This design was run with modified .lib files in place of the original ASAP7 PDK's. Gate delays, capacitances and power were changed (see the excerpt below), so these are not the results of the original ASAP7. The PDK's .lef, .gds and wire RC files are unchanged.

**src/rtl/rx_deserializer.sv**
```systemverilog
// rx_deserializer: receives 11-symbol framed words from a 2-bit serial line,
// verifies the XOR check symbol and queues good words in a show-ahead FIFO.
// Frame: start 2'b11, header (channel), 8 data symbols MSB-first, check.
module rx_deserializer #(
    parameter int FIFO_DEPTH = 4
) (
    input  logic        clk,
    input  logic        arst,
    input  logic [1:0]  rx_line,
    output logic [15:0] out_data,
    output logic [1:0]  out_chan,
    output logic        out_valid,
    input  logic        out_ready,
    output logic        err_parity,
    output logic        err_chan,
    output logic        overflow,
    output logic [15:0] frame_cnt,
    output logic [7:0]  err_cnt
);

    localparam int AW = (FIFO_DEPTH > 2) ? $clog2(FIFO_DEPTH) : 1;
    localparam logic [AW:0] DEPTH_C = (AW + 1)'(FIFO_DEPTH);

    typedef enum logic [1:0] {
        S_IDLE  = 2'd0,
        S_HDR   = 2'd1,
        S_DATA  = 2'd2,
        S_CHECK = 2'd3
    } state_t;

    state_t        r_state;
    state_t        w_state_nxt;

    logic [1:0]    r_chan;
    logic [15:0]   r_shift;
    logic [2:0]    r_sym_cnt;
    logic [1:0]    r_chk;

    logic          w_frame_ok;
    logic          w_bad_par;
    logic          w_bad_chan;

    logic [17:0]   r_mem [FIFO_DEPTH];
    logic [AW-1:0] r_wr_ptr;
    logic [AW-1:0] r_rd_ptr;
    logic [AW:0]   r_count;
    logic [AW:0]   w_count_nxt;
    logic          r_valid;
    logic          w_pop;
    logic          w_full;
    logic          w_wr;
    logic          w_ovf;

    logic          r_err_parity;
    logic          r_err_chan;
    logic          r_overflow;
    logic [15:0]   r_frame_cnt;
    logic [7:0]    r_err_cnt;

    // Running XOR of the symbol with the accumulated check value.
    function automatic logic [1:0] chk_update(input logic [1:0] acc, input logic [1:0] sym);
        return acc ^ sym;
    endfunction

    // FSM state register; the line is sampled directly, no input flop.
    always_ff @(posedge clk or negedge arst) begin
        if (!arst) begin
            r_state <= S_IDLE;
        end else begin
            r_state <= w_state_nxt;
        end
    end

    // Next-state decode and per-frame verdicts.
    always_comb begin
        w_state_nxt = r_state;
        w_frame_ok  = 1'b0;
        w_bad_par   = 1'b0;
        w_bad_chan  = 1'b0;
        case (r_state)
            S_IDLE: begin
                if (rx_line == 2'b11) begin
                    w_state_nxt = S_HDR;
                end else begin
                    w_state_nxt = S_IDLE;
                end
            end
            S_HDR: begin
                if (rx_line == 2'b11) begin
                    w_bad_chan  = 1'b1;
                    w_state_nxt = S_IDLE;
                end else begin
                    w_state_nxt = S_DATA;
                end
            end
            S_DATA: begin
                if (r_sym_cnt == 3'd7) begin
                    w_state_nxt = S_CHECK;
                end else begin
                    w_state_nxt = S_DATA;
                end
            end
            S_CHECK: begin
                // Returning to IDLE lets a start symbol arrive the very next cycle.
                w_state_nxt = S_IDLE;
                if (rx_line == r_chk) begin
                    w_frame_ok = 1'b1;
                end else begin
                    w_bad_par = 1'b1;
                end
            end
            default: begin
                w_state_nxt = S_IDLE;
            end
        endcase
    end

    // Frame datapath: channel latch, data shifter, symbol counter, check accumulator.
    always_ff @(posedge clk or negedge arst) begin
        if (!arst) begin
            r_chan    <= 2'b00;
            r_shift   <= 16'h0000;
            r_sym_cnt <= 3'd0;
            r_chk     <= 2'b00;
        end else begin
            case (r_state)
                S_HDR: begin
                    if (rx_line != 2'b11) begin
                        r_chan    <= rx_line;
                        r_chk     <= rx_line;
                        r_sym_cnt <= 3'd0;
                    end
                end
                S_DATA: begin
                    r_shift   <= {r_shift[13:0], rx_line};
                    r_chk     <= chk_update(r_chk, rx_line);
                    r_sym_cnt <= r_sym_cnt + 3'd1;
                end
                default: begin
                    r_sym_cnt <= r_sym_cnt;
                end
            endcase
        end
    end

    // FIFO control: a pop frees a slot on the same edge, so full+pop still accepts.
    always_comb begin
        w_pop  = r_valid & out_ready;
        w_full = (r_count == DEPTH_C);
        w_wr   = w_frame_ok & (~w_full | w_pop);
        w_ovf  = w_frame_ok & w_full & ~w_pop;
        case ({w_wr, w_pop})
            2'b10:   w_count_nxt = r_count + {{AW{1'b0}}, 1'b1};
            2'b01:   w_count_nxt = r_count - {{AW{1'b0}}, 1'b1};
            default: w_count_nxt = r_count;
        endcase
    end

    // FIFO storage and pointers; out_valid is kept as its own flop.
    always_ff @(posedge clk or negedge arst) begin
        if (!arst) begin
            for (int i = 0; i < FIFO_DEPTH; i++) begin
                r_mem[i] <= 18'h00000;
            end
            r_wr_ptr <= '0;
            r_rd_ptr <= '0;
            r_count  <= '0;
            r_valid  <= 1'b0;
        end else begin
            if (w_wr) begin
                r_mem[r_wr_ptr] <= {r_chan, r_shift};
                r_wr_ptr        <= r_wr_ptr + {{(AW-1){1'b0}}, 1'b1};
            end
            if (w_pop) begin
                r_rd_ptr <= r_rd_ptr + {{(AW-1){1'b0}}, 1'b1};
            end
            r_count <= w_count_nxt;
            r_valid <= (w_count_nxt != '0);
        end
    end

    // Event pulses and statistics counters (events are mutually exclusive per cycle).
    always_ff @(posedge clk or negedge arst) begin
        if (!arst) begin
            r_err_parity <= 1'b0;
            r_err_chan   <= 1'b0;
            r_overflow   <= 1'b0;
            r_frame_cnt  <= 16'h0000;
            r_err_cnt    <= 8'h00;
        end else begin
            r_err_parity <= w_bad_par;
            r_err_chan   <= w_bad_chan;
            r_overflow   <= w_ovf;
            if (w_wr) begin
                r_frame_cnt <= r_frame_cnt + 16'h0001;
            end
            if ((w_bad_par | w_bad_chan | w_ovf) && (r_err_cnt != 8'hFF)) begin
                r_err_cnt <= r_err_cnt + 8'h01;
            end
        end
    end

    assign out_data   = r_mem[r_rd_ptr][15:0];
    assign out_chan   = r_mem[r_rd_ptr][17:16];
    assign out_valid  = r_valid;
    assign err_parity = r_err_parity;
    assign err_chan   = r_err_chan;
    assign overflow   = r_overflow;
    assign frame_cnt  = r_frame_cnt;
    assign err_cnt    = r_err_cnt;

endmodule

```
**config.mk**
```make
export PLATFORM = asap7
export DESIGN_NAME = rx_deserializer
export DESIGN_NICKNAME = d
export VERILOG_FILES = /design/src/rtl/rx_deserializer.sv
export SDC_FILE = /design/constraint.sdc
export NUM_CORES = 1
export LEC_CHECK = 0
export BUFFER_PORTS_ARGS = -buffer_cell BUFx4_ASAP7_75t_R
export CAP_MARGIN = 20
export CORE_ASPECT_RATIO = 1.4
export CORE_MARGIN = 1
export CORE_UTILIZATION = 66
export CORNER = TC
export DETAILED_ROUTE_END_ITERATION = 8
export GPL_TIMING_DRIVEN = 0
export PLACE_DENSITY = 0.91
export RECOVER_POWER = 100
export SLEW_MARGIN = 20
export SYNTH_ARGS = -nofsm -noshare
export SYNTH_HDL_FRONTEND = slang
export SYNTH_SLANG_ARGS = --single-unit
export TC_NLDM_LIB_FILES = /design/modified/asap7sc7p5t_AO_RVT_TT_nldm_211120.lib /design/modified/asap7sc7p5t_INVBUF_RVT_TT_nldm_220122.lib /design/modified/asap7sc7p5t_OA_RVT_TT_nldm_211120.lib /design/modified/asap7sc7p5t_SIMPLE_RVT_TT_nldm_211120.lib /design/modified/asap7sc7p5t_SEQ_RVT_TT_nldm_220123.lib
```
**constraint.sdc**
```tcl
# times in ps, capacitances in fF
create_clock -name clk -period 790 [get_ports clk]
set_input_delay 79 -clock clk [delete_from_list [all_inputs] [get_ports clk]]
set_output_delay 79 -clock clk [all_outputs]
set_load 1 [all_outputs]
```
**asap7_excerpts/config.mk**
```make
# Excerpt of asap7/config.mk
# The design's config.mk overrides what is set with ?=.
export DONT_USE_CELLS          = *x1p*_ASAP7* *xp*_ASAP7*
export DONT_USE_CELLS          += SDF* ICG*
export PLACE_DENSITY ?= 0.60
export MIN_ROUTING_LAYER       ?= M2
export MIN_CLK_ROUTING_LAYER   ?= M4
export MAX_ROUTING_LAYER       ?= M7
```
**asap7_excerpts/tech.lef**
```lef
# Excerpt of asap7/lef/asap7_tech_1x_201209.lef
LAYER M1
  TYPE ROUTING ;
  DIRECTION VERTICAL ;
  PITCH 0.036 ;
  WIDTH 0.018 ;
END M1
LAYER M2
  TYPE ROUTING ;
  DIRECTION HORIZONTAL ;
  WIDTH 0.018 ;
  PITCH 0.045 0.036 ;
END M2
LAYER M3
  TYPE ROUTING ;
  DIRECTION VERTICAL ;
  PITCH 0.036 ;
  WIDTH 0.018 ;
END M3
LAYER M4
  TYPE ROUTING ;
  DIRECTION HORIZONTAL ;
  PITCH 0.048 ;
  WIDTH 0.024 ;
END M4
LAYER M5
  TYPE ROUTING ;
  DIRECTION VERTICAL ;
  PITCH 0.048 ;
  WIDTH 0.024 ;
END M5
LAYER M6
  TYPE ROUTING ;
  DIRECTION HORIZONTAL ;
  PITCH 0.064 ;
  WIDTH 0.032 ;
END M6
LAYER M7
  TYPE ROUTING ;
  DIRECTION VERTICAL ;
  PITCH 0.064 ;
  WIDTH 0.032 ;
  TYPE ROUTING ;
  DIRECTION VERTICAL ;
END M7
# Excerpt of asap7/lef/asap7sc7p5t_28_R_1x_220121a.lef
SITE asap7sc7p5t
  CLASS CORE ;
  SIZE 0.054 BY 0.270 ;
END asap7sc7p5t
```
**asap7_excerpts/setRC.tcl**
```tcl
# Excerpt of asap7/setRC.tcl
# Resistance in kohm and capacitance in fF, per um of wire. Final timing uses extracted values instead.
set_layer_rc -layer M2 -resistance 4.62311E-02 -capacitance 1.84542E-01
set_layer_rc -layer M3 -resistance 3.63251E-02 -capacitance 1.53955E-01
set_layer_rc -layer M4 -resistance 2.03083E-02 -capacitance 1.89434E-01
set_layer_rc -layer M5 -resistance 1.93005E-02 -capacitance 1.71593E-01
set_layer_rc -layer M6 -resistance 1.18619E-02 -capacitance 1.76146E-01
set_layer_rc -layer M7 -resistance 1.25311E-02 -capacitance 1.47030E-01
set_wire_rc -signal -resistance 3.23151E-02 -capacitance 1.73323E-01
set_wire_rc -clock -resistance 5.13971E-02 -capacitance 1.44549E-01
```
**asap7_excerpts/modified/cells.lib**
```liberty
/* Modified .lib (not the original ASAP7 values) */
/* Excerpt of the modified library that the flow read. Cells: for some kinds of gate, the type with
   the most total area after synthesis (run 1). It also covers part of the worst setup path after
   synthesis (run 1). Delay tables are given for some arcs of that path, cut to the rows and columns
   near its slews and loads. Where several tables fit an arc's edges, the slowest sets its delay;
   tables that set no delay on this path are left out. The other tables are samples, cut to their
   first index points. All files have the units and conditions of the first. Other cells, attributes
   and tables are omitted. */
/* /design/modified/asap7sc7p5t_AO_RVT_TT_nldm_211120.lib (modified) */
library (asap7sc7p5t_AO_RVT_TT_nldm_211120) {
  delay_model : table_lookup;
  capacitive_load_unit (1,ff);
  leakage_power_unit : "1pW";
  time_unit : "1ps";
  voltage_unit : "1V";
  nom_voltage : 0.7;
  lu_table_template (delay_template_7x7_x1) {
    variable_1 : input_net_transition;
    variable_2 : total_output_net_capacitance;
  }
  power_lut_template (power_template_7x7_x1) {
    variable_1 : input_transition_time;
    variable_2 : total_output_net_capacitance;
  }
  cell (AO211x2_ASAP7_75t_R) {
    area : 0.23328;
    pin (Y) {
      direction : output;
      function : "(A1 * A2) + (B) + (C)";
      max_capacitance : 92.16;
      timing () {
        related_pin : "C";
        timing_sense : positive_unate;
        timing_type : combinational;
        when : "(A1 * !A2 * !B)";
        cell_rise (delay_template_7x7_x1) {
          index_1 ("40, 80");
          index_2 ("5.76, 11.52");
          values ( \
            "50.116, 63.96", \
            "60.9108, 74.9668" \
          );
        }
      }
    }
    pin (A1) {
      direction : input;
      capacitance : 1.15795;
    }
    pin (A2) {
      direction : input;
      capacitance : 1.09106;
    }
    pin (B) {
      direction : input;
      capacitance : 1.04977;
    }
    pin (C) {
      direction : input;
      capacitance : 1.10063;
    }
  }
  cell (AOI21x1_ASAP7_75t_R) {
    area : 0.11664;
    leakage_power () {
      value : 139.655;
    }
    pin (Y) {
      direction : output;
      function : "(!A1 * !B) + (!A2 * !B)";
      max_capacitance : 23.04;
      internal_power () {
        related_pin : "B";
        when : "(!A1 * !A2)";
        rise_power (power_template_7x7_x1) {
          index_1 ("5, 10, 20");
          index_2 ("0.36, 0.72, 1.44");
          values ( \
            "0.314535, 0.319429, 0.325401", \
            "0.307411, 0.313498, 0.319005", \
            "0.307086, 0.30701, 0.308921" \
          );
        }
      }
    }
    pin (A1) {
      direction : input;
      capacitance : 1.42403;
    }
    pin (A2) {
      direction : input;
      capacitance : 1.23301;
    }
    pin (B) {
      direction : input;
      capacitance : 1.45199;
    }
  }
}
/* /design/modified/asap7sc7p5t_INVBUF_RVT_TT_nldm_220122.lib (modified) */
library (asap7sc7p5t_INVBUF_RVT_TT_nldm_211120) {
  lu_table_template (delay_template_7x7_x1) {
    variable_1 : input_net_transition;
    variable_2 : total_output_net_capacitance;
  }
  cell (BUFx2_ASAP7_75t_R) {
    area : 0.0729;
    leakage_power () {
      value : 110.505;
    }
    pin (Y) {
      direction : output;
      function : "A";
      max_capacitance : 92.16;
    }
    pin (A) {
      direction : input;
      capacitance : 0.699905;
    }
  }
  cell (BUFx4f_ASAP7_75t_R) {
    area : 0.11664;
    pin (Y) {
      direction : output;
      function : "A";
      max_capacitance : 184.32;
      timing () {
        related_pin : "A";
        timing_sense : positive_unate;
        timing_type : combinational;
        cell_fall (delay_template_7x7_x1) {
          index_1 ("10, 20");
          index_2 ("5.76, 11.52");
          values ( \
            "32.5567, 40.1788", \
            "37.8736, 45.4768" \
          );
        }
      }
    }
    pin (A) {
      direction : input;
      capacitance : 1.31549;
    }
  }
  cell (INVx1_ASAP7_75t_R) {
    area : 0.04374;
    leakage_power () {
      value : 67.018;
    }
    pin (Y) {
      direction : output;
      function : "!A";
      max_capacitance : 46.08;
      timing () {
        related_pin : "A";
        timing_sense : negative_unate;
        timing_type : combinational;
        cell_rise (delay_template_7x7_x1) {
          index_1 ("5, 10, 20");
          index_2 ("0.72, 1.44, 2.88");
          values ( \
            "8.01229, 11.4158, 18.0676", \
            "10.0913, 13.4744, 20.083", \
            "13.4481, 17.7116, 24.5509" \
          );
        }
      }
    }
    pin (A) {
      direction : input;
      capacitance : 0.743914;
    }
  }
}
/* /design/modified/asap7sc7p5t_OA_RVT_TT_nldm_211120.lib (modified) */
library (asap7sc7p5t_OA_RVT_TT_nldm_211120) {
  lu_table_template (delay_template_7x7_x1) {
    variable_1 : input_net_transition;
    variable_2 : total_output_net_capacitance;
  }
  cell (OA21x2_ASAP7_75t_R) {
    area : 0.10206;
    leakage_power () {
      value : 177.822;
    }
    pin (Y) {
      direction : output;
      function : "(A1 * B) + (A2 * B)";
      max_capacitance : 92.16;
      timing () {
        related_pin : "A1";
        timing_sense : positive_unate;
        timing_type : combinational;
        cell_rise (delay_template_7x7_x1) {
          index_1 ("5, 10, 20");
          index_2 ("1.44, 2.88, 5.76");
          values ( \
            "28.1868, 33.115, 41.6688", \
            "30.2191, 35.144, 43.6872", \
            "34.6428, 39.4929, 48.0511" \
          );
        }
      }
    }
    pin (A1) {
      direction : input;
      capacitance : 0.587965;
    }
    pin (A2) {
      direction : input;
      capacitance : 0.619984;
    }
    pin (B) {
      direction : input;
      capacitance : 0.607013;
    }
  }
}
/* /design/modified/asap7sc7p5t_SIMPLE_RVT_TT_nldm_211120.lib (modified) */
library (asap7sc7p5t_SIMPLE_RVT_TT_nldm_211120) {
  lu_table_template (delay_template_7x7_x1) {
    variable_1 : input_net_transition;
    variable_2 : total_output_net_capacitance;
  }
  power_lut_template (power_template_7x7_x1) {
    variable_1 : input_transition_time;
    variable_2 : total_output_net_capacitance;
  }
  cell (AND2x2_ASAP7_75t_R) {
    area : 0.08748;
    leakage_power () {
      value : 97.3609;
    }
    pin (Y) {
      direction : output;
      function : "(A * B)";
      max_capacitance : 92.16;
      timing () {
        related_pin : "A";
        timing_sense : positive_unate;
        timing_type : combinational;
        cell_rise (delay_template_7x7_x1) {
          index_1 ("5, 10");
          index_2 ("1.44, 2.88, 5.76");
          values ( \
            "21.9762, 26.0286, 33.0692", \
            "23.3461, 27.3862, 34.454" \
          );
        }
      }
    }
    pin (A) {
      direction : input;
      capacitance : 0.618657;
    }
    pin (B) {
      direction : input;
      capacitance : 0.673692;
    }
  }
  cell (NAND2x1_ASAP7_75t_R) {
    area : 0.08748;
    leakage_power () {
      value : 92.1479;
    }
    pin (Y) {
      direction : output;
      function : "(!A) + (!B)";
      max_capacitance : 46.08;
      timing () {
        related_pin : "A";
        timing_sense : negative_unate;
        timing_type : combinational;
        cell_rise (delay_template_7x7_x1) {
          index_1 ("40, 80, 160");
          index_2 ("1.44, 2.88, 5.76, 11.52");
          values ( \
            "39.7529, 50.468, 68.6429, 104.086", \
            "54.7106, 69.0048, 91.6046, 128.154", \
            "75.5999, 95.0932, 126.367, 173.992" \
          );
        }
      }
      internal_power () {
        related_pin : "B";
        rise_power (power_template_7x7_x1) {
          index_1 ("5, 10");
          index_2 ("0.72, 1.44");
          values ( \
            "0.193895, 0.201608", \
            "0.186267, 0.19231" \
          );
        }
      }
    }
    pin (A) {
      direction : input;
      capacitance : 1.29714;
    }
    pin (B) {
      direction : input;
      capacitance : 1.29733;
    }
  }
  cell (NAND2x2_ASAP7_75t_R) {
    area : 0.1458;
    pin (Y) {
      direction : output;
      function : "(!A) + (!B)";
      max_capacitance : 92.16;
      timing () {
        related_pin : "B";
        timing_sense : negative_unate;
        timing_type : combinational;
        cell_fall (delay_template_7x7_x1) {
          index_1 ("40, 80");
          index_2 ("1.44, 2.88, 5.76, 11.52");
          values ( \
            "20.4756, 26.7941, 36.6407, 51.6965", \
            "25.4144, 33.8542, 47.3054, 68.017" \
          );
        }
      }
    }
    pin (A) {
      direction : input;
      capacitance : 2.51789;
    }
    pin (B) {
      direction : input;
      capacitance : 2.67177;
    }
  }
  cell (NOR2x1_ASAP7_75t_R) {
    area : 0.08748;
    leakage_power () {
      value : 99.296;
    }
    pin (Y) {
      direction : output;
      function : "(!A * !B)";
      max_capacitance : 46.08;
      timing () {
        related_pin : "A";
        timing_sense : negative_unate;
        timing_type : combinational;
        cell_rise (delay_template_7x7_x1) {
          index_1 ("5, 10, 20");
          index_2 ("0.72, 1.44, 2.88");
          values ( \
            "15.0987, 19.6631, 28.6548", \
            "17.5449, 22.1452, 31.1837", \
            "21.4286, 26.5476, 35.6346" \
          );
        }
      }
    }
    pin (A) {
      direction : input;
      capacitance : 1.33181;
    }
    pin (B) {
      direction : input;
      capacitance : 1.35285;
    }
  }
  cell (OR3x1_ASAP7_75t_R) {
    area : 0.08748;
    leakage_power () {
      value : 87.92;
    }
    pin (Y) {
      direction : output;
      function : "(A) + (B) + (C)";
      max_capacitance : 46.08;
      timing () {
        related_pin : "C";
        timing_sense : positive_unate;
        timing_type : combinational;
        cell_fall (delay_template_7x7_x1) {
          index_1 ("20, 40");
          index_2 ("0.72, 1.44");
          values ( \
            "33.3439, 37.1871", \
            "37.2899, 41.171" \
          );
        }
      }
    }
    pin (A) {
      direction : input;
      capacitance : 0.845858;
    }
    pin (B) {
      direction : input;
      capacitance : 0.790879;
    }
    pin (C) {
      direction : input;
      capacitance : 0.791288;
    }
  }
  cell (TIEHIx1_ASAP7_75t_R) {
    area : 0.04374;
    leakage_power () {
      value : 0.675161;
    }
    pin (H) {
      direction : output;
      function : "1";
    }
  }
  cell (XNOR2x2_ASAP7_75t_R) {
    area : 0.16038;
    leakage_power () {
      value : 269.652;
    }
    pin (Y) {
      direction : output;
      function : "(A * B) + (!A * !B)";
      max_capacitance : 92.16;
      timing () {
        related_pin : "A";
        timing_sense : positive_unate;
        timing_type : combinational;
        when : "B";
        cell_rise (delay_template_7x7_x1) {
          index_1 ("5, 10, 20");
          index_2 ("1.44, 2.88");
          values ( \
            "29.0473, 33.9495", \
            "30.5789, 35.4804", \
            "33.5609, 38.4462" \
          );
        }
      }
    }
    pin (A) {
      direction : input;
      capacitance : 0.982382;
    }
    pin (B) {
      direction : input;
      capacitance : 0.949751;
    }
  }
}
/* /design/modified/asap7sc7p5t_SEQ_RVT_TT_nldm_220123.lib (modified) */
library (asap7sc7p5t_SEQ_RVT_TT_nldm_220123) {
  lu_table_template (delay_template_7x7) {
    variable_1 : input_net_transition;
    variable_2 : total_output_net_capacitance;
  }
  power_lut_template (passive_power_template_7x1) {
    variable_1 : input_transition_time;
  }
  cell (DFFASRHQNx1_ASAP7_75t_R) {
    area : 0.37908;
    leakage_power () {
      value : 173.133;
    }
    pin (QN) {
      direction : output;
      function : "IQN";
      max_capacitance : 46.08;
      timing () {
        related_pin : "CLK";
        timing_sense : non_unate;
        timing_type : rising_edge;
        cell_fall (delay_template_7x7) {
          index_1 ("5, 10, 20");
          index_2 ("2.88, 5.76, 11.52, 23.04");
          values ( \
            "79.9872, 95.9679, 121.689, 167.834", \
            "82.045, 98.0257, 123.753, 169.893", \
            "86.0444, 102.028, 127.757, 173.898" \
          );
        }
      }
    }
    pin (CLK) {
      direction : input;
      capacitance : 0.657317;
      internal_power () {
        when : "(!D * !RESETN * !SETN * !QN)";
        rise_power (passive_power_template_7x1) {
          index_1 ("5, 10, 20");
          values ( \
            "0.459264, 0.454266, 0.445872" \
          );
        }
      }
    }
    pin (D) {
      direction : input;
      capacitance : 0.797584;
    }
    pin (RESETN) {
      direction : input;
      capacitance : 1.0505;
    }
    pin (SETN) {
      direction : input;
      capacitance : 1.53282;
    }
    ff (IQN,IQNN) {
      clear : "!SETN";
      clocked_on : "CLK";
      next_state : "!D";
      preset : "!RESETN";
    }
  }
}
```
# results with the modified .lib
==> After elaboration in Yosys (flattened, before gate mapping) <==
Index checks and enable logic that the tools add are counted.
{ "totals": {"wordCells": 80, "regBits": 132} }
{ "op_classes": {"n_lt_le_gt_ge": 3, "bitwise_logic": 12, "add_sub_neg": 7, "muxes": 21, "eq_ne": 12, "reduce_logical": 7} }
{ "ops": {"columns": ["operator", "count"], "rows": [
  ["72-bit bitwise mux", 1],
  ["18-bit two-way mux", 3],
  ["18-bit binary-select mux with 2-bit select", 1],
  ["18-bit demux with 2-bit select", 1],
  ["16-bit by 1-bit adder with 16-bit output (second input constant)", 1],
  ["3-bit case mux with 2 select lines", 2],
  ["8-bit by 1-bit adder with 8-bit output (second input constant)", 1],
  ["2-bit equality test (second input constant)", 4],
  ["1-bit two-way mux", 8],
  ["8-bit != test (second input constant)", 1],
  ["2-bit case mux with 4 select lines", 1],
  ["3-bit by 1-bit adder with 3-bit output (second input constant)", 2],
  ["3-bit equality test (second input constant)", 2],
  ["3-bit greater-or-equal comparator (second input constant)", 2],
  ["2-bit NOT with 3-bit output", 2],
  ["2-bit by 1-bit adder with 2-bit output (second input constant)", 2],
  ["1-bit AND", 4],
  ["2-bit by 1-bit equality test with 1-bit output (second input constant)", 2],
  ["2-bit two-way mux", 2],
  ["2-bit != test (second input constant)", 2],
  ["2-bit case mux with 2 select lines", 1],
  ["2-bit AND reduction", 2],
  ["3-bit by 1-bit less-than comparator with 1-bit output (second input constant)", 1],
  ["3-bit two-way mux", 1],
  ["other kinds (9)", 13]
]} }

==> Longest topological paths before layout <==
Gate-level depths: netlist (run 1).
{ "depth": {"word_depth": 7, "mapped_depth": 9, "ltp_nobuf": 5} }

==> Least setup slack after synthesis (run 1) <==
Ideal clock, no wire load.
{ "synth_timing": {"path_type": "reg-to-reg", "startpoint": "register r_count[1]", "endpoint": "register r_mem[26] (netlist bit)", "setup_time_ps": 33.1, "setup_slack_ps": 352.2, "required_ps": 756.9, "n_path_buf": 2, "arrival_time_ps": 404.7, "path_stages_with_launch": 8, "path_cell_list": "DFFASRHQNx1 > NAND2x1 > AO211x2 > NAND2x2 > OR3x1 > BUFx4f > BUFx6f > AOI21x1"} }
{ "synth_via": {"elab_chain_len": 4} }
{ "synth_rtl": {"columns": ["element", "line", "text"], "rows": [
  ["start: declaration", "46", "logic [AW:0] r_count;"],
  ["start signal: assignment", "177", "r_count <= w_count_nxt;"],
  ["3-bit equality test", "149", "w_full = (r_count == DEPTH_C);"],
  ["1-bit NOT", "150", "w_wr = w_frame_ok & (~w_full | w_pop);"],
  ["1-bit bitwise OR", "150", null],
  ["1-bit AND", "150", null],
  ["end signal: indexed assignment", "171", "r_mem[r_wr_ptr] <= {r_chan, r_shift};"],
  ["end: declaration", "43", "logic [17:0] r_mem [FIFO_DEPTH];"]
]} }
No other way between the ends.
A chain may end at the register's enable or synchronous reset.

==> Cells and area after synthesis (run 1), for the excerpt's cell types <==
{ "synth_cell_usage": {"columns": ["cell_type", "count", "area_um2"], "rows": [
  ["DFFASRHQNx1", 132, 50.039],
  ["AOI21x1", 58, 6.765],
  ["NAND2x1", 65, 5.686],
  ["AND2x2", 46, 4.024],
  ["OA21x2", 38, 3.878],
  ["INVx1", 78, 3.412],
  ["XNOR2x2", 20, 3.208],
  ["NOR2x1", 28, 2.449],
  ["BUFx2", 19, 1.385],
  ["OR3x1", 15, 1.312],
  ["BUFx4f", 5, 0.583],
  ["NAND2x2", 3, 0.437],
  ["AO211x2", 1, 0.233],
  ["TIEHIx1", 1, 0.044],
  ["other types (22)", 146, 15.761],
  ["all cells", 655, 99.217]
]} }

==> Worst setup path after synthesis (run 1), arc by arc <==
Ideal clock, no wire load.
{ "synth_launch": {"path_type": "reg-to-reg", "launch_clk_at_ps": 0.0} }
{ "synth_path_arcs": {"columns": ["cell_type", "arc", "edge_in_out", "input_slew_ps", "fanout", "load_fF", "arc_delay_ps", "out_arrival_ps"], "rows": [
  ["DFFASRHQNx1", "CLK to QN", "rise to fall", 0.0, 6, 5.81, 94.1, 94.1],
  ["NAND2x1", "A to Y", "fall to rise", 67.5, 3, 3.11, 64.9, 159.0],
  ["AO211x2", "C to Y", "rise to rise", 73.2, 7, 7.08, 62.3, 221.3],
  ["NAND2x2", "B to Y", "rise to fall", 44.2, 5, 4.27, 32.5, 253.8],
  ["OR3x1", "C to Y", "fall to fall", 38.7, 1, 1.31, 40.2, 294.1],
  ["BUFx4f", "A to Y", "fall to fall", 18.7, 9, 11.43, 44.7, 338.7],
  ["BUFx6f", "A to Y", "fall to fall", 34.6, 10, 12.32, 47.1, 385.9],
  ["AOI21x1", "A2 to Y", "fall to rise", 28.1, 1, 0.80, 18.8, 404.7]
]} }
{ "synth_path_end": {"arrival_time_ps": 404.7, "required_ps": 756.9, "setup_slack_ps": 352.2} }

# results with the modified .lib
==> metrics.yaml, run 1 <==
grt:
  grt_pass1_vias: 6437
  overflow: 0
  grt_pass1_wl_um: 3120
  grt_max_degree: 57
  grt_usage: 0.1203
timing:
  setup_viol_count_final: 0
  relSlewSlack: -0.4842
  setup_tns_ps: 0
  rsz0062_at_grt: "no"
  hold_slack_ps: 10.67
  drv_slew: 137
  worst_slack_ps: 119.3
  tightest_slew_ps: 475.0
  timing.final.crit_share: 0.8490
  fmaxAchievable_mhz: 1491
  finalClockSkew_ps: 12.75
  period_needed_ps: 670.7
  hold_viol_final: 0
critical_path:
  path_cells: "BUFx2 -> BUFx4 -> BUFx2 -> BUFx2 -> BUFx2 -> BUFx2"
  crit_fanout: 56
  cpMaxStageDelayCell: "BUFx2"
  critPathRequiredTime_ps: 960
  critPathLaunchType: "input port"
  r2r_cells: 8
  criticalPathCategory: "in2async"
  cp_common_cell: "BUFx2"
  max_stage_delay_ps: 225
  cp_data_arrival_time_ps: 841
  end_kind: "asynchronous set/reset pin"
power_and_ir_drop:
  p_per_area_mw_per_mm2: 9435
  vdd_drop_max_mv: 5.094
  power_leakage_nw: 80.34
  finalPower_mw: 1.109
placed_design:
  post-dp-hpwl_um: 1394
  placedCellCount: 944
  portBuffers: 49
  pre_cts_slack_ps: 303.1
  place_area_um2: 114.5
  gp_congestion: 0.5786
drt:
  ant_nets: 0
  routed_wl_um: 1942
  drc_errors: 0
  dr.pass1.iters: 4
  wl_per_cell_um: 1.978
  drtIter0Drc: 117
  vias: 6759
  vias_per_cell: 6.883
worst_hold_path:
  hold_class: "in2reg"
  hold_depth: 3
logic_synthesis:
  synth_top_cell_by_area: "DFFASRHQNx1"
  synth_comb_area_leader: "compound AO/OA/AOI/OAI gates"
  avgSynthCellArea_um2: 0.1515
  synth_compound_area_frac: 0.2037
  yosysWarnings: 1
  netlist_area_um2: 99.22
  yosys.area_share.xor_xnor: 0.03571
  synth-main-ff-cell: "DFFASRHQNx1"
  netlist.area_leader.share: 0.5043
  async_flop_share: 1.000
  syn_inst: 655
  synth-simple-area-share: 0.1843
  ys_ff_latch: 132
  ys_types: 36
  synthAdderAreaFrac: 0
  ys_seq_area_frac: 0.5043
  synth_area_leaders: "DFFASRHQNx1, AOI21x1, NAND2x1"
clock_tree:
  clockBufferDepth: 2
  clock_latency_ps: 149
  htree_levels: 4
  cts_sinks: 132
  cts_tree: "built"
  clk_pin_slew_ps: 27
  numCtsBuffers: 17
  root_buffer: "BUFx4"
layout:
  final_nets: 868
  syn2layout_area_growth_pct: 18.52
  diodes: 0
  finalNonFillerCells: 982
  final_cell_area_um2: 117.6
  multi_input_area_um2: 41.67
  register_area_um2: 50.04
  final.fill_count: 661
  drive_gt1_frac: 0.2979
  postLayoutCoreUtil: 0.7967
floorplan:
  row_count: 53
  fp.coreArea_um2: 147.6
  num_io_pins: 51
  die_x_um: 12.36
  die-height_um: 16.51
  die-area_um2: 204.1
  initial_core_util: 0.6722
run_status:
  status: "finished with violations"
  violations: "max-slew violations"
job:
  max_cap_viol_count: 0
state kept, by name, summed over array words and instances, names as in the netlist, 3 cells and up:
name / count
r_sym_cnt: 3
err_cnt: 8
r_count: 3
r_shift: 16
r_mem: 72
frame_cnt: 16
logic make-up after synthesis:
group | Yosys count
other | 1
flip-flops | 132
AO/OA/AOI/OAI | 186
buffers and inverters | 114
AND/OR/NAND/NOR | 200
XOR/XNOR | 22
layout by cell type (no fill, tap or decap), drive strengths merged, types with 22 or more instances in the layout:
| master | netlist | layout |
|---|---|---|
| DFFASRHQN | 132 | 132 |
| TIEHI | 1 | 132 |
| BUF | 35 | 113 |
| INV | 79 | 91 |
| NAND2 | 68 | 68 |
| AOI21 | 58 | 58 |
| AO21 | 50 | 50 |
| AND2 | 46 | 46 |
| OA21 | 38 | 38 |
| NOR2 | 29 | 29 |
| OA211 | 22 | 22 |
final timing paths:
path	from	to	slack [ps]
max	arst	r_shift[15]	119
min	rx_line[1]	r_shift[1]	11
max reg2reg	r_state[1]	r_mem[44]	173
min reg2reg	r_mem[24]	r_mem[24]	77
max in group clk	r_rd_ptr[1]	out_data[13]	162
min in group asynchronous	arst	r_mem[8]	121
synth_stat cells, types with 4 or more instances:
library cell and n:
OR3x1 15, AOI21x1 58, AND3x1 18, INVx1 78, OA21x2 38, DFFASRHQNx1 132, NAND2x1 65, BUFx4f 5
OA211x2 22, AO21x1 50, NOR2x1 28, BUFx6f 6, OAI21x1 7, BUFx2 19, AND2x2 46, AOI211x1 5
AND4x2 4, OR4x1 12, XNOR2x2 20
final cells by class:
type,instances,area share
plain buffers,35,0.02591
clock buffers,20,0.03162
clock inverters,12,0.009671
inverters,79,0.02939
multi-input cells,408,0.3544
flip-flops and latches,132,0.4255
well taps,106,0.02629
tie cells,132,0.04910
repair buffers,58,0.04811
critical path: cells and delay by family:
| kind | cells | cell delay (ps) |
|---|---|---|
| buffers and inverters | 6 | 719 |
power by group:
| group | internal (mW) | switching [mW] |
|---|---|---|
| clock network | 0.119 | 0.112 |
| registers | 0.429 | 0.0718 |
| logic | 0.192 | 0.186 |
| total | 0.740 | 0.369 |
metal layers:
metal | GRT usage | vias up | wire [um]
M5 | 0.02644 | 0 | 38
M2 | 0.2366 | 3786 | 573
M3 | 0.2888 | 483 | 1138
M7 | 0 | - | 0
M1 | - | 2437 | -
M6 | 0 | 0 | 0
M4 | 0.02868 | 53 | 191
repair_timing:
item | 4_1_cts | 5_1_grt
hold buffers | 5 | 1
setup buffers | 0 | 0
hold endpoints to repair | 61 | 1
gates resized for setup | 0 | 0
Note: power is estimated with default switching activity, not from simulation.
==> run 2: changes to the inputs <==
- ABC_AREA: unset -> 1
- CORE_UTILIZATION: 66 -> 55
- PLACE_DENSITY: 0.91 -> 0.81
- clock period: 790 -> 590 ps (I/O delays scaled with it)
# results with the modified .lib
==> run 2 against run 1 <==
Compared with the run above:
- the run still ends with max-slew violations unresolved
- sequential power grew 41%
- highest routed layer unchanged
- via count decreased by 8.1%
- non-clock buffer count decreased by 3
- first-iteration DRC count up 12%
- critical path type is now reg2out
- power is 49% higher
- clock skew fell by 2.4 ps
- worst hold slack lost 4.2 ps
- final cell count decreased by 2.1%
- die area rose by 14%
- register-to-register slack got worse by 120 ps
- global-route usage shrank 2.3 points
- cell area shrank 2.5%
==> metrics.yaml, run 2 <==
run_status:
  status: "finished with violations"
  violations: "max-slew violations"
logic_synthesis:
  synth_top_cell_by_area: "DFFASRHQNx1"
  async_flop_share: 1.000  # unchanged
  ys_seq_area_frac: 0.5203  # +0.01598
  yosysWarnings: 1  # unchanged
  syn_inst: 625  # -4.6%
  netlist_area_um2: 96.17  # -3.1%
  netlist.area_leader.share: 0.5203  # +0.01598
  ys_types: 29  # -19%
  synth_area_leaders: "DFFASRHQNx1, NOR2x1, OA21x2"
  ys_top_cells_by_count: "DFFASRHQNx1, NOR2x1, AO21x1"
  yosysMostFrequentCell: "DFFASRHQNx1"
  avgSynthCellArea_um2: 0.1539  # +1.6%
  synth-main-ff-cell: "DFFASRHQNx1"
  ys_ff_latch: 132  # unchanged
power_and_ir_drop:
  power_frac_comb: 0.387  # +0.046
  p_per_area_mw_per_mm2: 14470  # +53%
  swShare: 0.3137  # -0.01914
  power_leakage_nw: 75.34  # -6.2%
  p_switching_mw: 0.5203  # +41%
  p_clk_frac: 0.188  # -0.020
  seqPwrFrac: 0.424  # -0.028
  vdd_drop_max_mv: 6.624  # +30%
  p_int_mw: 1.138  # +54%
critical_path:
  cp_common_cell: "OA21x2"
  cp_data_arrival_time_ps: 500  # -340 ps
  cp_num_buf_inv: 3  # -3
  critPathLaunchType: "flip-flop"
  end_kind: "output port"
  critPathRequiredTime_ps: 531  # -429 ps
  criticalPathCategory: "reg2out"
  path_cells: "INVx1 -> BUFx2 -> OA21x2 -> OA21x2 -> NOR2x1 -> BUFx4"
  critical-path-top-delay-family: "buffers and inverters"
  crit_fanout: 10  # -82%
  cpMaxStageDelayCell: "DFFASRHQNx1"
  max_stage_delay_ps: 114  # -111 ps
placed_design:
  placedCellCount: 922  # -2.3%
  post-dp-hpwl_um: 1305  # -6.4%
  portBuffers: 50  # +2.0%
  gp_congestion: 0.5599  # -3.2%
timing:
  timing.final.crit_share: 0.9479
  tightest_slew_ps: 483.8  # +8.827 ps
  rsz0062_at_grt: "no"
  hold_viol_final: 0  # unchanged
  relSlewSlack: -0.5118  # -0.02759
  setup_tns_ps: 0  # unchanged
  period_needed_ps: 559.2
  fmaxAchievable_mhz: 1788
  setup_viol_count_final: 0  # unchanged
  finalClockSkew_ps: 10.31  # -2.441 ps
  drv_slew: 103  # -25%
layout:
  postLayoutCoreUtil: 0.6697  # -0.1270
  top_register: "r_mem"
  largest_reg_flops: 72  # unchanged
  diodes: 0  # unchanged
  drive_gt1_frac: 0.3140  # +0.01610
  final_cell_mix: "DFFASRHQNx1, TIEHIx1, NOR2x1"
  final_nets: 839  # -3.3%
  syn2layout_area_growth_pct: 19.22
  finalNonFillerCells: 961  # -2.1%
drt:
  drtIter0Drc: 131  # +12%
  ant_nets: 0  # unchanged
  vias: 6212  # -8.1%
  routed_wl_um: 1761  # -9.3%
  wl_per_cell_um: 1.832  # -7.3%
  vias_per_cell: 6.464  # -6.1%
  dr.pass1.iters: 3  # -1
  drc_errors: 0  # unchanged
grt:
  grt_max_degree: 58  # +1.8%
  grt_use_m2: 0.2005  # -0.03612
  overflow: 0  # unchanged
  grt_pass1_wl_um: 2946  # -5.6%
  grt_most_used_layer: "M3"
  m4_usage: 0.02882  # +0.0001430
  m3_usage: 0.2255  # -0.06328
  grt_pass1_vias: 6120  # -4.9%
  grt_usage: 0.09763  # -0.02266
clock_tree:
  root_buffer: "BUFx4"
  cts_tree: "built"
  cts_sinks: 132  # unchanged
  clk_pin_slew_ps: 27  # about the same
  htree_levels: 4  # unchanged
  numCtsBuffers: 17  # unchanged
  clock_latency_ps: 146  # -3 ps
  clockBufferDepth: 2  # unchanged
  cts_setup_buffers: 0  # unchanged
floorplan:
  row_count: 57  # +7.5%
  die-area_um2: 232.5  # +14%
  die_x_um: 13.18  # +6.6%
  die-height_um: 17.65  # +6.9%
  initial_core_util: 0.5617  # -0.1105
  num_io_pins: 51  # unchanged
  fp.coreArea_um2: 171.2  # +16%
job:
  max_cap_viol_count: 0  # unchanged
worst_hold_path:
  hold_class: "in2reg"
## run 2: logic make-up (layout without fill, tap and decap cells)
group / Yosys count / count (layout) / synth area share
buffers and inverters: 104 / 195 / 0.08156
other: 1 / 132 / 0.0004548
AND/OR/NAND/NOR: 176 / 176 / 0.1666
AO/OA/AOI/OAI: 187 / 187 / 0.1891
XOR/XNOR: 25 / 25 / 0.04200
flip-flops: 132 / 132 / 0.5203
## run 2: final timing paths
check                                   start       endpoint  slack, ps  cells past startpoint
worst max-delay path              r_rd_ptr[0]   out_data[13]         31                      6
worst min-delay path               rx_line[1]     r_shift[1]          6                      4
worst max register to register     r_state[1]      r_mem[69]         55                      8
worst min register to register  frame_cnt[11]  frame_cnt[11]         74                      1
max in group asynchronous                arst      r_mem[43]        357                      5
min in group asynchronous                arst   frame_cnt[9]         73                      5
## run 2: per-layer routing
layer	routed length, um	up-vias	share of wire
M7	0	-	0
M6	0	0	0
M5	27	0	0.015
M4	154	30	0.087
M3	999	358	0.57
M2	580	3511	0.33
M1	-	2313	-
## run 2: area by class of cell
| type | count | area (um2) |
|---|---|---|
| fillers | 856 | 56.54 |
| clock buffers | 18 | 3.485 |
| clock inverters | 14 | 2.260 |
| well taps | 114 | 3.324 |
| plain buffers | 31 | 3.033 |
| inverters | 73 | 3.208 |
| flip-flops and latches | 132 | 50.04 |
| tie cells | 132 | 5.774 |
| repair buffers | 59 | 5.730 |
| multi-input cells | 388 | 37.81 |
## run 2: power by group through the flow
stage	Sequential, mW	Combinational [mW]	Clock [mW]
2_1_floorplan	0.711	0.513	0
3_5_place_dp	0.719	0.647	0
3_3_place_gp	0.717	0.636	0
5_1_grt	0.709	0.669	0.323
4_1_cts	0.704	0.651	0.314
6_report	0.704	0.642	0.312
## run 2: metrics by stage
stage	total power, mW	worst slack [ps]	cell area [um2]	hold slack, ps
2_1_floorplan	1.223	203.2	101.9	33.82
3_3_place_gp	1.353	166.5	110.3	74.81
3_5_place_dp	1.366	161.0	111.3	71.66
4_1_cts	1.669	3.066	117.7	3.044
5_1_grt	1.701	11.43	114.7	1.682
6_report	1.659	30.77	114.7	6.457
## run 2: repair_timing
action                                 in CTS  in global routing
endpoints found under the hold margin     139                  0
setup endpoints to repair                   0                 18
hold buffers                                7                  0
## run 2: worst min-delay path, cell delays in order
cell and delay [ps]:
BUFx2 22, BUFx4 42, AND3x1 24, AO21x1 23
==> run 3: changes to the inputs <==
- CELL_PAD_IN_SITES_DETAIL_PLACEMENT: unset -> 0
- CELL_PAD_IN_SITES_GLOBAL_PLACEMENT: unset -> 1
- CORE_UTILIZATION: 55 -> 45
# results with the modified .lib
==> run 3 against run 2 <==
Compared with the run above:
- the run still ends with max-slew violations unresolved
- cell area fell by 0.83%
- final cell count rose by 1.2%
- clock skew fell by 1.3 ps
- clock power fell by 8.3%
- first-iteration DRC count fell by 24%
- global-route usage fell by 1.3 points
- routed wire length rose by 5.8%
- critical path depth did not move
- fmax fell by 1.5%
- critical path type unchanged
- critical endpoint is now out_data[2]
==> metrics.yaml, run 3 (synthesized netlist as in run 2, its figures left out) <==
timing:
  timing.final.crit_share: 0.9620  # +0.01417
  rsz0062_at_grt: "no"
  hold_viol_final: 0  # unchanged
  setup_tns_ps: 0  # unchanged
  finalClockSkew_ps: 8.964  # -1.345 ps
  relSlewSlack: -0.3572  # +0.1546
  fmaxAchievable_mhz: 1762  # -1.5%
  hold_slack_ps: 5.997  # -0.4598 ps
  period_needed_ps: 567.6  # +8.359 ps
  tightest_slew_ps: 434.3  # -49.47 ps
  drv_slew: 136  # +32%
  worst_slack_ps: 22.41  # -8.359 ps
  setup_viol_count_final: 0  # unchanged
placed_design:
  placedCellCount: 934  # +1.3%
  post-dp-hpwl_um: 1345  # +3.1%
  pre_cts_slack_ps: 149.5  # -11.56 ps
  gp_congestion: 0.5391  # -3.7%
  portBuffers: 50  # unchanged
  place_area_um2: 111.7  # +0.31%
clock_tree:
  clockBufferDepth: 2  # unchanged
  cts_sinks: 132  # unchanged
  clock_latency_ps: 145  # about the same
  numCtsBuffers: 17  # unchanged
  cts_tree: "built"
  root_buffer: "BUFx4"
  htree_levels: 4  # unchanged
  clk_pin_slew_ps: 25  # -2 ps
drt:
  drc_errors: 0  # unchanged
  drtIter0Drc: 100  # -24%
  vias: 6207  # -0.080%
  dr.pass1.iters: 4  # +1
  routed_wl_um: 1864  # +5.8%
  wl_per_cell_um: 1.916  # +4.5%
  ant_nets: 0  # unchanged
  vias_per_cell: 6.379  # -1.3%
floorplan:
  die_x_um: 14.36  # +9.0%
  num_io_pins: 51  # unchanged
  row_count: 63  # +11%
  die-height_um: 19.30  # +9.4%
  fp.coreArea_um2: 209.4  # +22%
  initial_core_util: 0.4592  # -0.1025
  die-area_um2: 277.0  # +19%
worst_hold_path:
  hold_depth: 4  # unchanged
  min_to: "r_shift[0]"
  worstHoldStart: "rx_line[0]"
  hold_class: "in2reg"
critical_path:
  end_kind: "output port"
  critPathRequiredTime_ps: 531  # about the same
  rrSetupSlack_ps: 33  # -21 ps
  max_stage_delay_ps: 71  # -43 ps
  r2r_cells: 8  # unchanged
  criticalPathCategory: "reg2out"
  cp_common_cell: "BUFx2"
  r2r_end: "r_mem[29]"
  critPathLaunchType: "flip-flop"
  path_cells: "BUFx2 -> INVx2 -> BUFx2 -> OA21x2 -> NOR2x1 -> BUFx4"
  crit_fanout: 10  # unchanged
  cpMaxStageDelayCell: "DFFASRHQNx1"
  cp_data_arrival_time_ps: 509  # +8 ps
  r2r_start: "r_state[1]"
layout:
  final_cell_mix: "DFFASRHQNx1, TIEHIx1, NOR2x1"
  finalNonFillerCells: 973  # +1.2%
  postLayoutCoreUtil: 0.5430  # -0.1268
  largest_reg_flops: 72  # unchanged
  diodes: 0  # unchanged
  drive_gt1_frac: 0.3140  # unchanged
  syn2layout_area_growth_pct: 18.24
  final_nets: 842  # +0.36%
  top_register: "r_mem"
  final_cell_area_um2: 113.7  # -0.83%
grt:
  m4_usage: 0.02519  # -0.003627
  overflow: 0  # unchanged
  m3_usage: 0.1870  # -0.03849
  grt_most_used_layer: "M3"
  grt_use_m2: 0.1770  # -0.02349
  grt_pass1_vias: 5999  # -2.0%
  grt_usage: 0.08450  # -0.01313
  grt_pass1_wl_um: 2984  # +1.3%
  grt_max_degree: 51  # -12%
power_and_ir_drop:
  vdd_drop_max_mv: 4.049  # -39%
  p_per_area_mw_per_mm2: 14390  # -0.50%
  finalPower_mw: 1.637  # -1.3%
  power_leakage_nw: 73.79  # -2.1%
job:
  max_cap_viol_count: 0  # unchanged
run_status:
  violations: "max-slew violations"
  status: "finished with violations"
run 3: final cells by class:
cell class / count / area, um2
tie: 132 / 5.774
timing repair buffer: 62 / 6.007
clock buffer: 23 / 3.893
multi-input combinational: 388 / 37.81
sequential: 132 / 50.04
clock inverter: 6 / 0.4666
buffer: 31 / 2.843
inverter: 73 / 3.208
fill: 1081 / 95.72
tap: 126 / 3.674
run 3: power breakdown:
group / total, mW / internal [mW] / switching [mW]
clock network: 0.286 / 0.156 / 0.130
registers: 0.701 / 0.635 / 0.0659
logic: 0.649 / 0.351 / 0.298
run 3: timing repair:
action | CTS | global route
hold endpoints to repair | 63 | 1
setup buffers | 0 | 2
setup endpoints to repair | 18 | 3
hold buffers | 7 | 1
cloned | 0 | 0
run 3: worst max-delay path by stage:
stage	startpoint	to	slack (ps)	cells after the start
finish	r_rd_ptr[1]	out_data[2]	22	6
detailed placement	r_rd_ptr[1]	out_data[2]	149	6
global placement	r_rd_ptr[1]	out_data[2]	152	6
CTS	r_rd_ptr[0]	out_data[2]	16	6
floorplan	r_state[1]	r_mem[24]	203	8
global route	r_rd_ptr[1]	out_data[0]	2	6
run 3: per-layer routing:
layer  wire (um)  vias up
M7             0        -
M6             0        0
M5            33        2
M4           156       36
M3          1010      317
M2           663     3535
M1             -     2317
run 3: critical path: cells and delay by family, from the launching register on:
kind                   cells  cell delay (ps)
and+or+nand+nor            1               22
AOI/OAI and AO/OA          1               49
buffers and inverters      4              219
DFF                        1               71
